**src/rtl/ffe_tdm_param.sv**
```systemverilog
// ---------------------------------------------------------------------------
// ffe_tdm_param
//
// Time-multiplexed FIR feed-forward equaliser. A single multiplier and a
// single accumulator are shared across all taps: after a sample is accepted
// the block spends TAPS cycles walking the delay line (one MAC per cycle),
// then one cycle scaling/saturating and registering the result.
//
// Coefficients are double-buffered. Writes always land in the shadow bank.
// A commit request copies shadow -> active only when the datapath is idle
// and no sample is being accepted, so a sample in flight always sees one
// consistent coefficient set.
//
// Parameters
//   DATA_W     signed sample / result width
//   COEF_W     signed coefficient width
//   TAPS       number of taps (2..16)
//   FRAC_BITS  coefficient fractional bits (FRAC_BITS <= COEF_W-2)
//
// Ports
//   ffe_clk      clock, rising edge
//   rst          asynchronous active-high reset
//   flush        synchronous clear of delay line / accumulator / pending commit
//   in_valid     d_in carries a sample
//   in_ready     block is idle and will take a sample this cycle
//   d_in         signed input sample
//   coef_we      write coef_wdata into shadow tap coef_addr
//   coef_addr    shadow tap index (indices >= TAPS are ignored)
//   coef_wdata   signed coefficient
//   coef_commit  request shadow -> active copy
//   y            saturated signed result, held between results
//   y_valid      one-cycle pulse when y is new
//   sat          result was clamped (meaningful with y_valid)
// ---------------------------------------------------------------------------
module ffe_tdm_param #(
    parameter int DATA_W    = 12,
    parameter int COEF_W    = 12,
    parameter int TAPS      = 4,
    parameter int FRAC_BITS = 10
) (
    input  logic                      ffe_clk,
    input  logic                      rst,
    input  logic                      flush,
    input  logic                      in_valid,
    output logic                      in_ready,
    input  logic signed [DATA_W-1:0]  d_in,
    input  logic                      coef_we,
    input  logic [$clog2(TAPS)-1:0]   coef_addr,
    input  logic signed [COEF_W-1:0]  coef_wdata,
    input  logic                      coef_commit,
    output logic signed [DATA_W-1:0]  y,
    output logic                      y_valid,
    output logic                      sat
);

    localparam int KW     = $clog2(TAPS);
    localparam int PROD_W = DATA_W + COEF_W;
    localparam int ACC_W  = DATA_W + COEF_W + KW;

    // 1.0 in the coefficient's fixed-point format
    localparam logic signed [COEF_W-1:0] COEF_ONE = COEF_W'(1) << FRAC_BITS;

    // Output clamp limits, both at accumulator width for the range test and
    // at output width for the clamped value itself.
    localparam logic signed [ACC_W-1:0] Y_MAX_ACC =
        {{(ACC_W-DATA_W+1){1'b0}}, {(DATA_W-1){1'b1}}};
    localparam logic signed [ACC_W-1:0] Y_MIN_ACC =
        {{(ACC_W-DATA_W+1){1'b1}}, {(DATA_W-1){1'b0}}};
    localparam logic signed [DATA_W-1:0] Y_MAX = {1'b0, {(DATA_W-1){1'b1}}};
    localparam logic signed [DATA_W-1:0] Y_MIN = {1'b1, {(DATA_W-1){1'b0}}};

    typedef enum logic [1:0] {
        IDLE = 2'd0,
        MAC  = 2'd1,
        OUT  = 2'd2
    } state_t;

    // -----------------------------------------------------------------------
    // State
    // -----------------------------------------------------------------------
    state_t                    state_reg;
    logic [KW-1:0]             k_reg;
    logic signed [ACC_W-1:0]   acc_reg;
    logic                      pending_reg;
    logic signed [DATA_W-1:0]  y_reg;
    logic                      y_valid_reg;
    logic                      sat_reg;

    logic signed [DATA_W-1:0]  x_reg      [TAPS];
    logic signed [COEF_W-1:0]  shadow_reg [TAPS];
    logic signed [COEF_W-1:0]  active_reg [TAPS];

    // -----------------------------------------------------------------------
    // Control decode
    // -----------------------------------------------------------------------
    logic accept;
    logic copy_en;
    logic [TAPS-1:0] wr_hit;

    assign in_ready = (state_reg == IDLE);

    // flush outranks everything, including an accept in the same cycle
    assign accept = in_valid & in_ready & ~flush;

    // The copy may fire in the same cycle the commit is requested if the
    // datapath is idle; otherwise the pending flag carries the request until
    // the first idle cycle that is not an accept.
    assign copy_en = (pending_reg | coef_commit) & in_ready & ~accept & ~flush;

    // Per-tap shadow write strobes. An out-of-range address matches no tap,
    // so the write simply drops.
    generate
        for (genvar gi = 0; gi < TAPS; gi++) begin : gen_wr_hit
            assign wr_hit[gi] = coef_we & ~flush & (coef_addr == KW'(gi));
        end
    endgenerate

    // -----------------------------------------------------------------------
    // Shared multiplier and result scaling
    // -----------------------------------------------------------------------
    logic signed [DATA_W-1:0] x_sel;
    logic signed [COEF_W-1:0] c_sel;
    logic signed [PROD_W-1:0] prod;
    logic signed [ACC_W-1:0]  prod_ext;
    logic signed [ACC_W-1:0]  shifted;
    logic                     over;
    logic                     under;
    logic signed [DATA_W-1:0] y_next;

    assign x_sel    = x_reg[k_reg];
    assign c_sel    = active_reg[k_reg];
    assign prod     = PROD_W'(x_sel) * PROD_W'(c_sel);
    assign prod_ext = {{(ACC_W-PROD_W){prod[PROD_W-1]}}, prod};

    // Arithmetic shift gives floor division by 2^FRAC_BITS (no rounding)
    assign shifted = acc_reg >>> FRAC_BITS;
    assign over    = (shifted > Y_MAX_ACC);
    assign under   = (shifted < Y_MIN_ACC);

    always_comb begin
        y_next = shifted[DATA_W-1:0];
        if (over) begin
            y_next = Y_MAX;
        end else if (under) begin
            y_next = Y_MIN;
        end
    end

    // -----------------------------------------------------------------------
    // Delay line: shifts only on accept, so MAC always reads a stable window
    // -----------------------------------------------------------------------
    always_ff @(posedge ffe_clk or posedge rst) begin
        if (rst) begin
            for (int i = 0; i < TAPS; i++) begin
                x_reg[i] <= '0;
            end
        end else if (flush) begin
            for (int i = 0; i < TAPS; i++) begin
                x_reg[i] <= '0;
            end
        end else if (accept) begin
            x_reg[0] <= d_in;
            for (int i = 1; i < TAPS; i++) begin
                x_reg[i] <= x_reg[i-1];
            end
        end
    end

    // -----------------------------------------------------------------------
    // Coefficient banks. The copy reads the shadow value from before any
    // same-cycle write, which falls out of non-blocking assignment order.
    // -----------------------------------------------------------------------
    always_ff @(posedge ffe_clk or posedge rst) begin
        if (rst) begin
            for (int i = 0; i < TAPS; i++) begin
                shadow_reg[i] <= (i == 0) ? COEF_ONE : '0;
                active_reg[i] <= (i == 0) ? COEF_ONE : '0;
            end
        end else begin
            for (int i = 0; i < TAPS; i++) begin
                if (wr_hit[i]) begin
                    shadow_reg[i] <= coef_wdata;
                end
                if (copy_en) begin
                    active_reg[i] <= shadow_reg[i];
                end
            end
        end
    end

    // -----------------------------------------------------------------------
    // Sequencer: IDLE -> MAC (TAPS cycles) -> OUT -> IDLE
    // -----------------------------------------------------------------------
    always_ff @(posedge ffe_clk or posedge rst) begin
        if (rst) begin
            state_reg   <= IDLE;
            k_reg       <= '0;
            acc_reg     <= '0;
            pending_reg <= 1'b0;
            y_reg       <= '0;
            y_valid_reg <= 1'b0;
            sat_reg     <= 1'b0;
        end else if (flush) begin
            // Abort: no result for the in-flight sample; y and sat keep
            // whatever the last completed result left there.
            state_reg   <= IDLE;
            k_reg       <= '0;
            acc_reg     <= '0;
            pending_reg <= 1'b0;
            y_valid_reg <= 1'b0;
        end else begin
            y_valid_reg <= 1'b0;

            if (copy_en) begin
                pending_reg <= 1'b0;
            end else if (coef_commit) begin
                pending_reg <= 1'b1;
            end

            case (state_reg)
                IDLE: begin
                    if (accept) begin
                        acc_reg   <= '0;
                        k_reg     <= '0;
                        state_reg <= MAC;
                    end
                end

                MAC: begin
                    acc_reg <= acc_reg + prod_ext;
                    k_reg   <= k_reg + KW'(1);
                    if (k_reg == KW'(TAPS - 1)) begin
                        state_reg <= OUT;
                    end
                end

                OUT: begin
                    y_reg       <= y_next;
                    sat_reg     <= over | under;
                    y_valid_reg <= 1'b1;
                    state_reg   <= IDLE;
                end

                default: begin
                    state_reg <= IDLE;
                end
            endcase
        end
    end

    assign y       = y_reg;
    assign y_valid = y_valid_reg;
    assign sat     = sat_reg;

endmodule

```
**config.mk**
```make
export PLATFORM = ihp-sg13g2
export DESIGN_NAME = ffe_tdm_param
export DESIGN_NICKNAME = d
export VERILOG_FILES = /design/src/rtl/ffe_tdm_param.sv
export SDC_FILE = /design/constraint.sdc
export NUM_CORES = 1
export LEC_CHECK = 0
export ABC_AREA = 0
export BUFFER_PORTS_ARGS = -buffer_cell sg13g2_buf_2
export CAP_MARGIN = 20
export CORE_ASPECT_RATIO = 0.6
export CORE_MARGIN = 35
export CORE_UTILIZATION = 39
export DETAILED_ROUTE_END_ITERATION = 8
export MAX_ROUTING_LAYER = Metal4
export RECOVER_POWER = 50
export SETUP_SLACK_MARGIN = 0.4
export SLEW_MARGIN = 15
export SYNTH_ARGS = -nofsm -noshare
export SYNTH_HDL_FRONTEND = slang
export SYNTH_SLANG_ARGS = --single-unit
```
**constraint.sdc**
```tcl
create_clock -name ffe_clk -period 4.4 [get_ports ffe_clk]
set_clock_uncertainty 0.2 [all_clocks]
set_input_delay 0.22 -clock ffe_clk [delete_from_list [all_inputs] [get_ports ffe_clk]]
set_output_delay 0.22 -clock ffe_clk [all_outputs]
set_load 0.1 [all_outputs]
```
## Yosys cells after proc, flatten, opt, wreduce, memory -nomap -nowiden

Cells that the tools add are included.

- $add $sub $neg: 2
- Multipliers: 1
- $lt $le $gt $ge: 3
- Equality and inequality tests: 8
- Muxes and demuxes: 25
- Bitwise logic cells: 15
- Reductions and logical operators: 8

Operators by type and width:

| operator | number |
|---|---|
| $mux 48 | 2 |
| $mux 12 | 6 |
| $mux 26 | 2 |
| $pmux 26 s2 | 1 |
| $bmux 12 s2 | 2 |
| $add 26x24->26 | 1 |
| $mul 12x12->24 | 1 |
| $gt 16x12->1 const B | 1 |
| $lt 16x12->1 const B | 1 |
| $and 1x1->1 | 10 |
| $mux 2 | 5 |
| $eq 2x2->1 const B | 4 |
| $pmux 2 s2 | 2 |
| $reduce_and 2->1 | 3 |
| $reduce_bool 3->1 | 2 |
| $mux 1 | 5 |
| $eq 2x1->1 const B | 2 |
| $logic_not 2->1 | 2 |
| $ge 3x3->1 const B | 1 |
| $ne 3x2->1 const B | 1 |
| $ne 3x3->1 const B | 1 |
| $not 2->3 | 1 |
| $add 2x1->2 const B | 1 |
| $not 1->1 | 2 |
| 2 further kinds | 3 |

- Bits in registers: 189
- Input bits: 32
- Output and inout port bits: 15
- Word-level logic and storage cells: 81

## Longest topological paths before layout

Gate-level depths: netlist of run 1.

- Depth after elaboration: 8
- Depth in mapped cells: 34
- Gate-level depth less buffers: 23

## Worst setup path before layout of run 1

Ideal clock, no wire load.

- Path type: register -> register
- From: register k_reg[0]
- To: register acc_reg[25]
- Library setup time: 0.117 ns
- Arrival time: 3.746 ns
- Required time: 4.083 ns
- Path slack: 0.336 ns
- Cell stages (with the launch flop): 31
- Path buffers: 7
- Clock period less this slack: 4.064 ns
- Cell sequence: dfrbpq_1 buf_16 buf_16 mux4_1 buf_8 buf_16 nand2_1 xor2_1 xor2_1 xor2_1 nor4_2 or4_1 xnor2_1 a221oi_1 nor3_1 or3_1 buf_4 a221oi_1 buf_2 o21ai_1 a21o_1 o21ai_1 a22oi_1 buf_4 o21ai_1 a22oi_1 o21ai_1 a221oi_1 nor3_2 xnor2_1 a21o_1

- Longest elaborated chain between the ends: 8
- Elaborated cells on any way between the ends: 11
- Classes of those cells: 1 x add/sub; 1 x mul; 8 x mux; 1 x bitwise

Ends and longest elaborated chain:

| what | line | text |
|---|---|---|
| from (decl) | 82 | `logic [KW-1:0] k_reg;` |
| from (signal assigned) | 231 | `k_reg <= k_reg + KW'(1);` |
| $not 2->3 (implied by the code) * | 130, 131 |  |
| $bmux 12 s2, on equally long branches | 130, 131 |  |
| $mux 12, on equally long branches (2 in series) | 130, 131 |  |
| $mul 12x12->24 * | 132 | `assign prod = PROD_W'(x_sel) * PROD_W'(c_sel);` |
| $add 26x24->26 * | 230 | `acc_reg <= acc_reg + prod_ext;` |
| $pmux 26 s2 * | 220 | `case (state_reg)` |
| $mux 26 * | 203 | `end else if (flush) begin` |
| to (signal assigned) | 230 |  |
| to (decl) | 83 | `logic signed [ACC_W-1:0] acc_reg;` |

Every way passes the cells marked *; elsewhere a longest branch is shown, timed or not. The select of a mux whose other input is x is not followed.
A chain may end at the register's enable or synchronous reset.

## Final worst setup path of run 1

- From: register k_reg[0]
- To: register acc_reg[9]

Same word-level chain as after synthesis.

==> results by group, run 1 <==
Yosys
  • Yosys cell types: 38
  • Synthesis Warnings: 1
  • Synthesized instance count: around 2,300
  • Synthesized area per cell: 14.0 um^2
  • Sequential cell area fraction in the yosys report: 28.8%
  • Top-area cell type share of the netlist area: 28.8%
  • Flop and latch count out of synthesis: 189
  • Syn_nets: ~2,300
  • Synthesized area: 32,200 um^2
  • Largest area contributor in the netlist: dfrbpq_1
  • Area contributors post-synth: dfrbpq_1 29%, xnor2_1 11%, o21ai_1 6.4%

Finish
  • Fill count: about 4,600
  • Register area: 9260 um^2
  • Multi-input logic area: 19,700 um^2
  • Diode count: 0
  • P&R area growth vs syn: 25.1%
  • Share of cells above drive strength 1: 11.9%
  • Post-Layout Cell Count: ~3,000
  • Final Net Count: ~3,000
  • Most frequent cells in the layout: 618 x buf_1, 247 x nand2_1, 237 x xnor2_1, 227 x o21ai_1, 187 x dfrbpq_1
  • Final design instance area without fill: 40,200 um^2
  • Most common cell after layout, fill and taps aside: buf_1

Clocking
  • Clk Latency, worst-skew pair: 0.31 ns
  • TritonCTS Sinks: 189
  • TritonCTS clock tree: done
  • H-Tree Level Count: 5
  • CTS buffer count: 49
  • Clk slew on worst S/H paths: 0.03 ns
  • Clk root buf: buf_16
  • Deepest clock path buffer count: 3

Timing
  • Final hold viol count: 0
  • Slew @ Worst Pin: 0.909 ns
  • Worst rel slew slack: 63.7%
  • Tmin final: 4.54 ns
  • Worst setup margin: -0.140 ns
  • Fin Setup TNS: -0.560 ns
  • Final setup fails: 7
  • F_max: 220 MHz
  • Tcrit/Tclk final: 103%
  • Slew Viols, Final: 0
  • Max-fanout violation count: 1
  • RSZ-0062 raised after global routing: true

Die
  • N_taps: 0
  • Die height: 292 um
  • Die X-Extent: 441 um
  • Core ar.: roughly 81,000 um^2
  • I/O pin count: 47
  • FP Rows: between 50 and 60
  • Die area: 129,000 um^2
  • Initial core utilization: roughly two fifths

Status
  • Run status: finished, violations left
  • Violated checks: fanout limit, setup timing

Detailed routing
  • Routed vias/inst: 6.13
  • Metal2 WL: roughly 36 mm
  • DR vias: 18,200
  • DRC: 0
  • DR top layer: Metal4
  • Wire per inst: 25.2 um
  • Total wire length: 75.0 mm
  • DRT iter0 DRCs: 1,162
  • Post-DRT Antenna Nets: 0
  • Metal3 WL: 35.8 mm
  • Metal4 wire len: ~2.7 mm
  • Drt pass-1 iters: 5

Global route
  • GRT Resource Usage Total: between 10% and 20%
  • Grt ovf: 0
  • Number of global-route vias before repair: 18,000
  • Initial antenna violation count: 0
  • First-pass GRT wire length: 116 mm
  • Largest net degree at the start of global routing: 17

Place
  • Port buffer count: 46
  • Inst Count DP: ~2,700
  • Placed instance area: 35,200 um^2
  • Hpwl dp: 58.0 mm
  • RD Place Congestion: 0.609

Job
  • # Max-Cap Violations: 0

Worst setup path
  • CP Launch Type: flop
  • Critical Path RT: between 4 and 5 ns
  • Worst Path Max Fanout: 7
  • Worst setup EP type: flop
  • WP data arrival: around 4.5 ns
  • Worst R2R Path Depth: 38
  • Worst setup path class: reg -> reg
  • Most used cell along the critical path: buf_1
  • Largest stage delay on the critical path: 0.25 ns
  • Reg-to-Reg Start: k_reg[0]
  • CP startpoint: k_reg[0]
  • CP max-delay cell: mux4_1

Worst hold path
  • Hold Startpoint: shadow_reg[35]
  • Hold Path Class: reg -> reg
  • Hold path depth: 2

Pwr
  • Max IR drop VDD: between 8000 and 9000 uV
  • Tot Pwr: 10.5 mW
  • Power per cell area: about 260 nW/um^2
  • LEAKAGE: around 2900 nW
area by class of cell:
type | instances | area share (%)
Multi-Input combinational cell | 1743 | 49.0
Sequential cell | 189 | 23.0
Clock buffer | 49 | 5.53
Timing Repair Buffer | 873 | 20.9
Inverter | 112 | 1.55
Clock inverter | 3 | 0.0406
repair_timing:
action                                 CTS  global route
pin swaps                               88            93
setup endpoints to repair               10            13
setup buffers                           78            91
endpoints found under the hold margin   64             0
hold buffers                            27             0
resized for setup                       62           113
through the flow:
step | setup slack, ns | util (%) | hold slack (ns)
CTS | -0.0511 | 47.8 | 0.00974
finish | -0.140 | 49.5 | 0.0833
global placement | -0.0399 | 43.3 | 0.0777
floorplan | 0.386 | - | 0.0623
detailed placement | -0.136 | 43.3 | 0.0750
global route | -0.440 | 49.5 | 0.0664
layer usage:
| layer | track usage [%] | vias up |
|---|---|---|
| Metal1 | - | 9298 |
| Metal5 | - | - |
| Metal2 | 16.2 | 8282 |
| Metal3 | 12.9 | 612 |
| Metal4 | 0.145 | 0 |
critical path, delay by kind of cell, from the launching register on:
kind | cells | cell delay [ns]
compound gates | 5 | 0.69
xor+xnor | 4 | 0.76
buf+inv | 25 | 1.93
flops | 1 | 0.21
mux | 1 | 0.25
simple gates | 3 | 0.37
path summary, 6_finish.rpt:
| check | end | slack [ns] |
|---|---|---|
| hold reg to reg | active_reg[35] | 0.08 |
| setup reg to reg | acc_reg[9] | -0.14 |
| min in group asynchronous | x_reg[30] | 0.14 |
| setup / recovery | acc_reg[9] | -0.14 |
| hold / removal | active_reg[35] | 0.08 |
| max in group asynchronous | shadow_reg[8] | 2.86 |
cells in the mapped netlist, drive strengths merged:
master  number
xnor2      237
mux4        26
a22oi      106
a21oi      131
xor2        92
nand3b       9
and4         4
nor3        46
nor4        17
or2         28
nor2b       26
or3         13
a21o        42
nand2b      43
nand3       45
and2        50
o21ai      227
or4          7
a221oi      27
dfrbpq     189
nand4       39
inv        112
buf        249
mux2       103
and3        15
nand2      267
nor2       143
cells by family (layout without fill, tap and decap cells):
family / Yosys count / after routing / share of synthesized area [%]
AOI/OAI and AO/OA: 533 / 533 / 16.6
xor gates and xnor gates: 329 / 329 / 14.8
buffers and inverters: 361 / 1037 / 10.9
DFF: 189 / 189 / 28.8
muxes: 129 / 129 / 8.89
and+or+nand+nor: 752 / 752 / 19.9
power breakdown:
| group | total (mW) | switching, mW | internal (mW) |
|---|---|---|---|
| registers | 2.94 | 0.166 | 2.77 |
| logic | 5.24 | 2.77 | 2.47 |
| clock network | 2.28 | 0.660 | 1.62 |
No activity file was read; power rests on OpenSTA's default activity.
==> run 2: changes to the inputs <==
--- a/config.mk
+++ b/config.mk
@@ -6,10 +6,10 @@
 export NUM_CORES = 1
 export LEC_CHECK = 0
 export ABC_AREA = 0
-export BUFFER_PORTS_ARGS = -buffer_cell sg13g2_buf_2
+export BUFFER_PORTS_ARGS = -buffer_cell sg13g2_buf_4
 export CAP_MARGIN = 20
 export CORE_ASPECT_RATIO = 0.6
-export CORE_MARGIN = 35
+export CORE_MARGIN = 30
 export CORE_UTILIZATION = 39
 export DETAILED_ROUTE_END_ITERATION = 8
 export MAX_ROUTING_LAYER = Metal4
==> run 2 against run 1 <==
The flow still finishes with violations (fanout limit, setup timing). Combinational power down 5.9%. Via count down 2.1%. Clock power about the same. Worst hold slack better by 0.0011 ns. Critical path depth up 15. Final cell count down 3.2%. First-iteration DRC count down 13%. Sequential share of layout area up 0.76 points. Non-clock buffer count down 96. Register-to-register slack worse by 0.46 ns. Global-route usage up 0.87 points. Critical path type unchanged.
==> results by group, run 2 (synthesis results as in run 1) <==
Die
  • I/O pin count: 47 (unchanged)
  • Die area: 122,000 um^2 (-5.6%)
  • Die X-Extent: 431 um (-2.3%)
  • Core ar.: 81,100 um^2 (-0.13%)
  • Initial core utilization: 39.6% (+0.051 points)
  • Die height: 282 um (-3.4%)
  • N_taps: 0 (unchanged)
  • FP Rows: 58 (unchanged)

Timing
  • Slew @ Worst Pin: 0.684 ns (-0.225 ns)
  • Final setup fails: 7 (unchanged)
  • Worst setup margin: -0.600 ns (-0.459 ns)
  • Slew Viols, Final: 0 (unchanged)
  • Worst rel slew slack: 72.7% (+9.0 points)
  • Tcrit/Tclk final: 114% (+10 points)
  • Fin Setup TNS: -1.68 ns (-1.12 ns)
  • RSZ-0062 raised after global routing: true
  • Minimum hold slack: 0.0844 ns (+0.00114 ns)
  • Tmin final: 5.00 ns (+0.459 ns)
  • Max-fanout violation count: 1 (unchanged)
  • F_max: 200 MHz (-9.2%)
  • Final hold viol count: 0 (unchanged)

Finish
  • Most common cell after layout, fill and taps aside: buf_1
  • Share of cells above drive strength 1: 9.68% (-2.2 points)
  • Diode count: 0 (unchanged)
  • Final Net Count: 2,904 (-3.2%)
  • Most frequent cells in the layout: 566 x buf_1, 257 x nand2_1, 237 x xnor2_1, 227 x o21ai_1, 188 x dfrbpq_1
  • P&R area growth vs syn: 21.0%

Pwr
  • Clock power frac: 22.5% (+0.7 points)
  • Max IR drop VDD: 9280 uV (+12%)
  • Sw Share: 34.8% (+0.40 points)
  • Power per cell area: 261 nW/um^2 (+0.42%)
  • LEAKAGE: 2900 nW (+1.4%)
  • Part of the power in registers: 29.0% (+0.9 points)
  • Combinational power share: 48.5% (-1.6 points)
  • Net switching power figure: 3.54 mW (-1.7%)
  • Int Pwr: 6.62 mW (-3.4%)
  • Tot Pwr: 10.2 mW (-2.8%)

Detailed routing
  • Metal2 WL: 35.0 mm (-4.0%)
  • DR vias: 17,800 (-2.1%)
  • Wire per inst: 26.3 um (+4.2%)
  • Routed vias/inst: 6.20 (+1.2%)
  • DRC: 0 (unchanged)
  • DRT iter0 DRCs: 1,007 (-13%)
  • Post-DRT Antenna Nets: 0 (unchanged)
  • Metal3 WL: 37.4 mm (+4.6%)
  • Metal4 wire len: 3.13 mm (+14%)
  • Drt pass-1 iters: 5 (unchanged)
  • Total wire length: 75.5 mm (+0.79%)
  • DR top layer: Metal4

Worst setup path
  • Worst R2R Path Depth: 53 (+39%)
  • Most used cell along the critical path: buf_1
  • CP max-delay cell: mux4_1
  • Worst setup EP type: flop
  • CP startpoint: k_reg[0]
  • Critical Path Stages: 53 (+39%)
  • Worst setup path class: reg -> reg
  • Reg-to-Reg Start: k_reg[0]
  • Buffers and inverters on the worst path: 45 (+80%)
  • Flop2flop setup slack: -0.60 ns (-0.46 ns)
  • Worst setup endpoint: acc_reg[4]
  • Critical Path RT: 4.37 ns (about the same)
  • Largest stage delay on the critical path: 0.25 ns (about the same)
  • CP Launch Type: flop
  • Critical path's top delay family: buffers and inverters
  • Worst Path Max Fanout: 8 (+1)
  • R2R Path End: acc_reg[4]
  • WP data arrival: 4.97 ns (+0.47 ns)

Clocking
  • H-Tree Level Count: 5 (unchanged)
  • Clk Latency, worst-skew pair: 0.31 ns (about the same)
  • TritonCTS Sinks: 189 (unchanged)
  • Deepest clock path buffer count: 3 (unchanged)
  • TritonCTS clock tree: done
  • CTS buffer count: 49 (unchanged)
  • Clk slew on worst S/H paths: 0.02 ns (about the same)
  • Clk root buf: buf_16

Place
  • Pre-CTS setup slack: -0.220 ns (-0.0833 ns)
  • Port buffer count: 46 (unchanged)
  • RD Place Congestion: 0.588 (-3.3%)
  • Hpwl dp: 58.5 mm (+0.85%)

Status
  • Violated checks: fanout limit, setup timing
  • Run status: finished, violations left

Worst hold path
  • Hold path depth: 2 (unchanged)
  • Hold Path Class: reg -> reg

Global route
  • Largest net degree at the start of global routing: 17 (unchanged)
  • Initial antenna violation count: 0 (unchanged)
  • Grt ovf: 0 (unchanged)
  • Number of global-route vias before repair: 18,000 (+0.18%)
  • GRT Resource Usage Total: 10.9% (+0.87 points)
  • First-pass GRT wire length: 118 mm (+1.5%)

Job
  • # Max-Cap Violations: 0 (unchanged)
==> run 2: cell types whose count changed in the layout (fill, tap and decap cells not counted), sizes merged <==
cell	before	now
dlygate4sd2	0	2
buf	895	798
dlygate4sd3	27	26
==> run 2: per-stage QoR <==
| step | cell area [um^2] | cells | utilization, % |
|---|---|---|---|
| after floorplan | 32200 | 2293 | - |
| after global placement | 34700 | 2656 | 42.8 |
| after detailed placement | 34700 | 2656 | 42.8 |
| after CTS | 38300 | 2821 | 47.1 |
| after global routing | 38900 | 2873 | 48.0 |
| final | 38900 | 2873 | 48.0 |
==> run 2: what timing repair did <==
item                                   4_1_cts  5_1_grt
setup endpoints to repair                   12       14
endpoints found under the hold margin       63        0
setup buffers                               87       52
hold buffers                                26        0
pin swaps                                   58       58
resized for setup                           44       54
==> run 2: per-layer routing <==
layer / track usage (%) / vias to the layer above
Metal2: 16.8 / 8151
Metal4: 0.399 / 0
Metal5: - / -
Metal1: - / 9100
Metal3: 14.5 / 562
==> run 2: worst register-to-register path: cells and delay by family, from the launching register on <==
family	cells	stage delay [ns]
flops	1	0.21
mux	1	0.25
xor+xnor	2	0.25
buf+inv	45	3.39
simple gates	1	0.15
compound gates	4	0.41
==> run 2: worst min path at each step <==
| stage | startpoint | endpoint | slack [ns] |
|---|---|---|---|
| 2_1_floorplan | shadow_reg[10] | active_reg[10] | 0.06 |
| 3_3_place_gp | acc_reg[19] | acc_reg[19] | 0.08 |
| 3_5_place_dp | acc_reg[19] | acc_reg[19] | 0.08 |
| 4_1_cts | flush | state_reg[0] | 0.01 |
| 5_1_grt | flush | state_reg[0] | 0.03 |
| 6_report | shadow_reg[34] | active_reg[34] | 0.08 |
==> run 2: power groups by stage <==
stage | sequential [mW] | clock [mW] | combinational [mW]
after floorplan | 2.89 | 0 | 3.34
after global placement | 2.96 | 0 | 4.14
after CTS | 2.95 | 2.30 | 4.52
after global routing | 2.98 | 2.37 | 5.38
after detailed placement | 2.96 | 0 | 4.29
final | 2.95 | 2.29 | 4.93
==> run 2: layout make-up <==
class,instances,area (um^2)
clock buffer,49,2220
clock inverter,3,16.3
fill,4731,42200
inverter,112,617
multi-input combinational,1743,19500
sequential,189,9260
timing repair buffer,777,7270
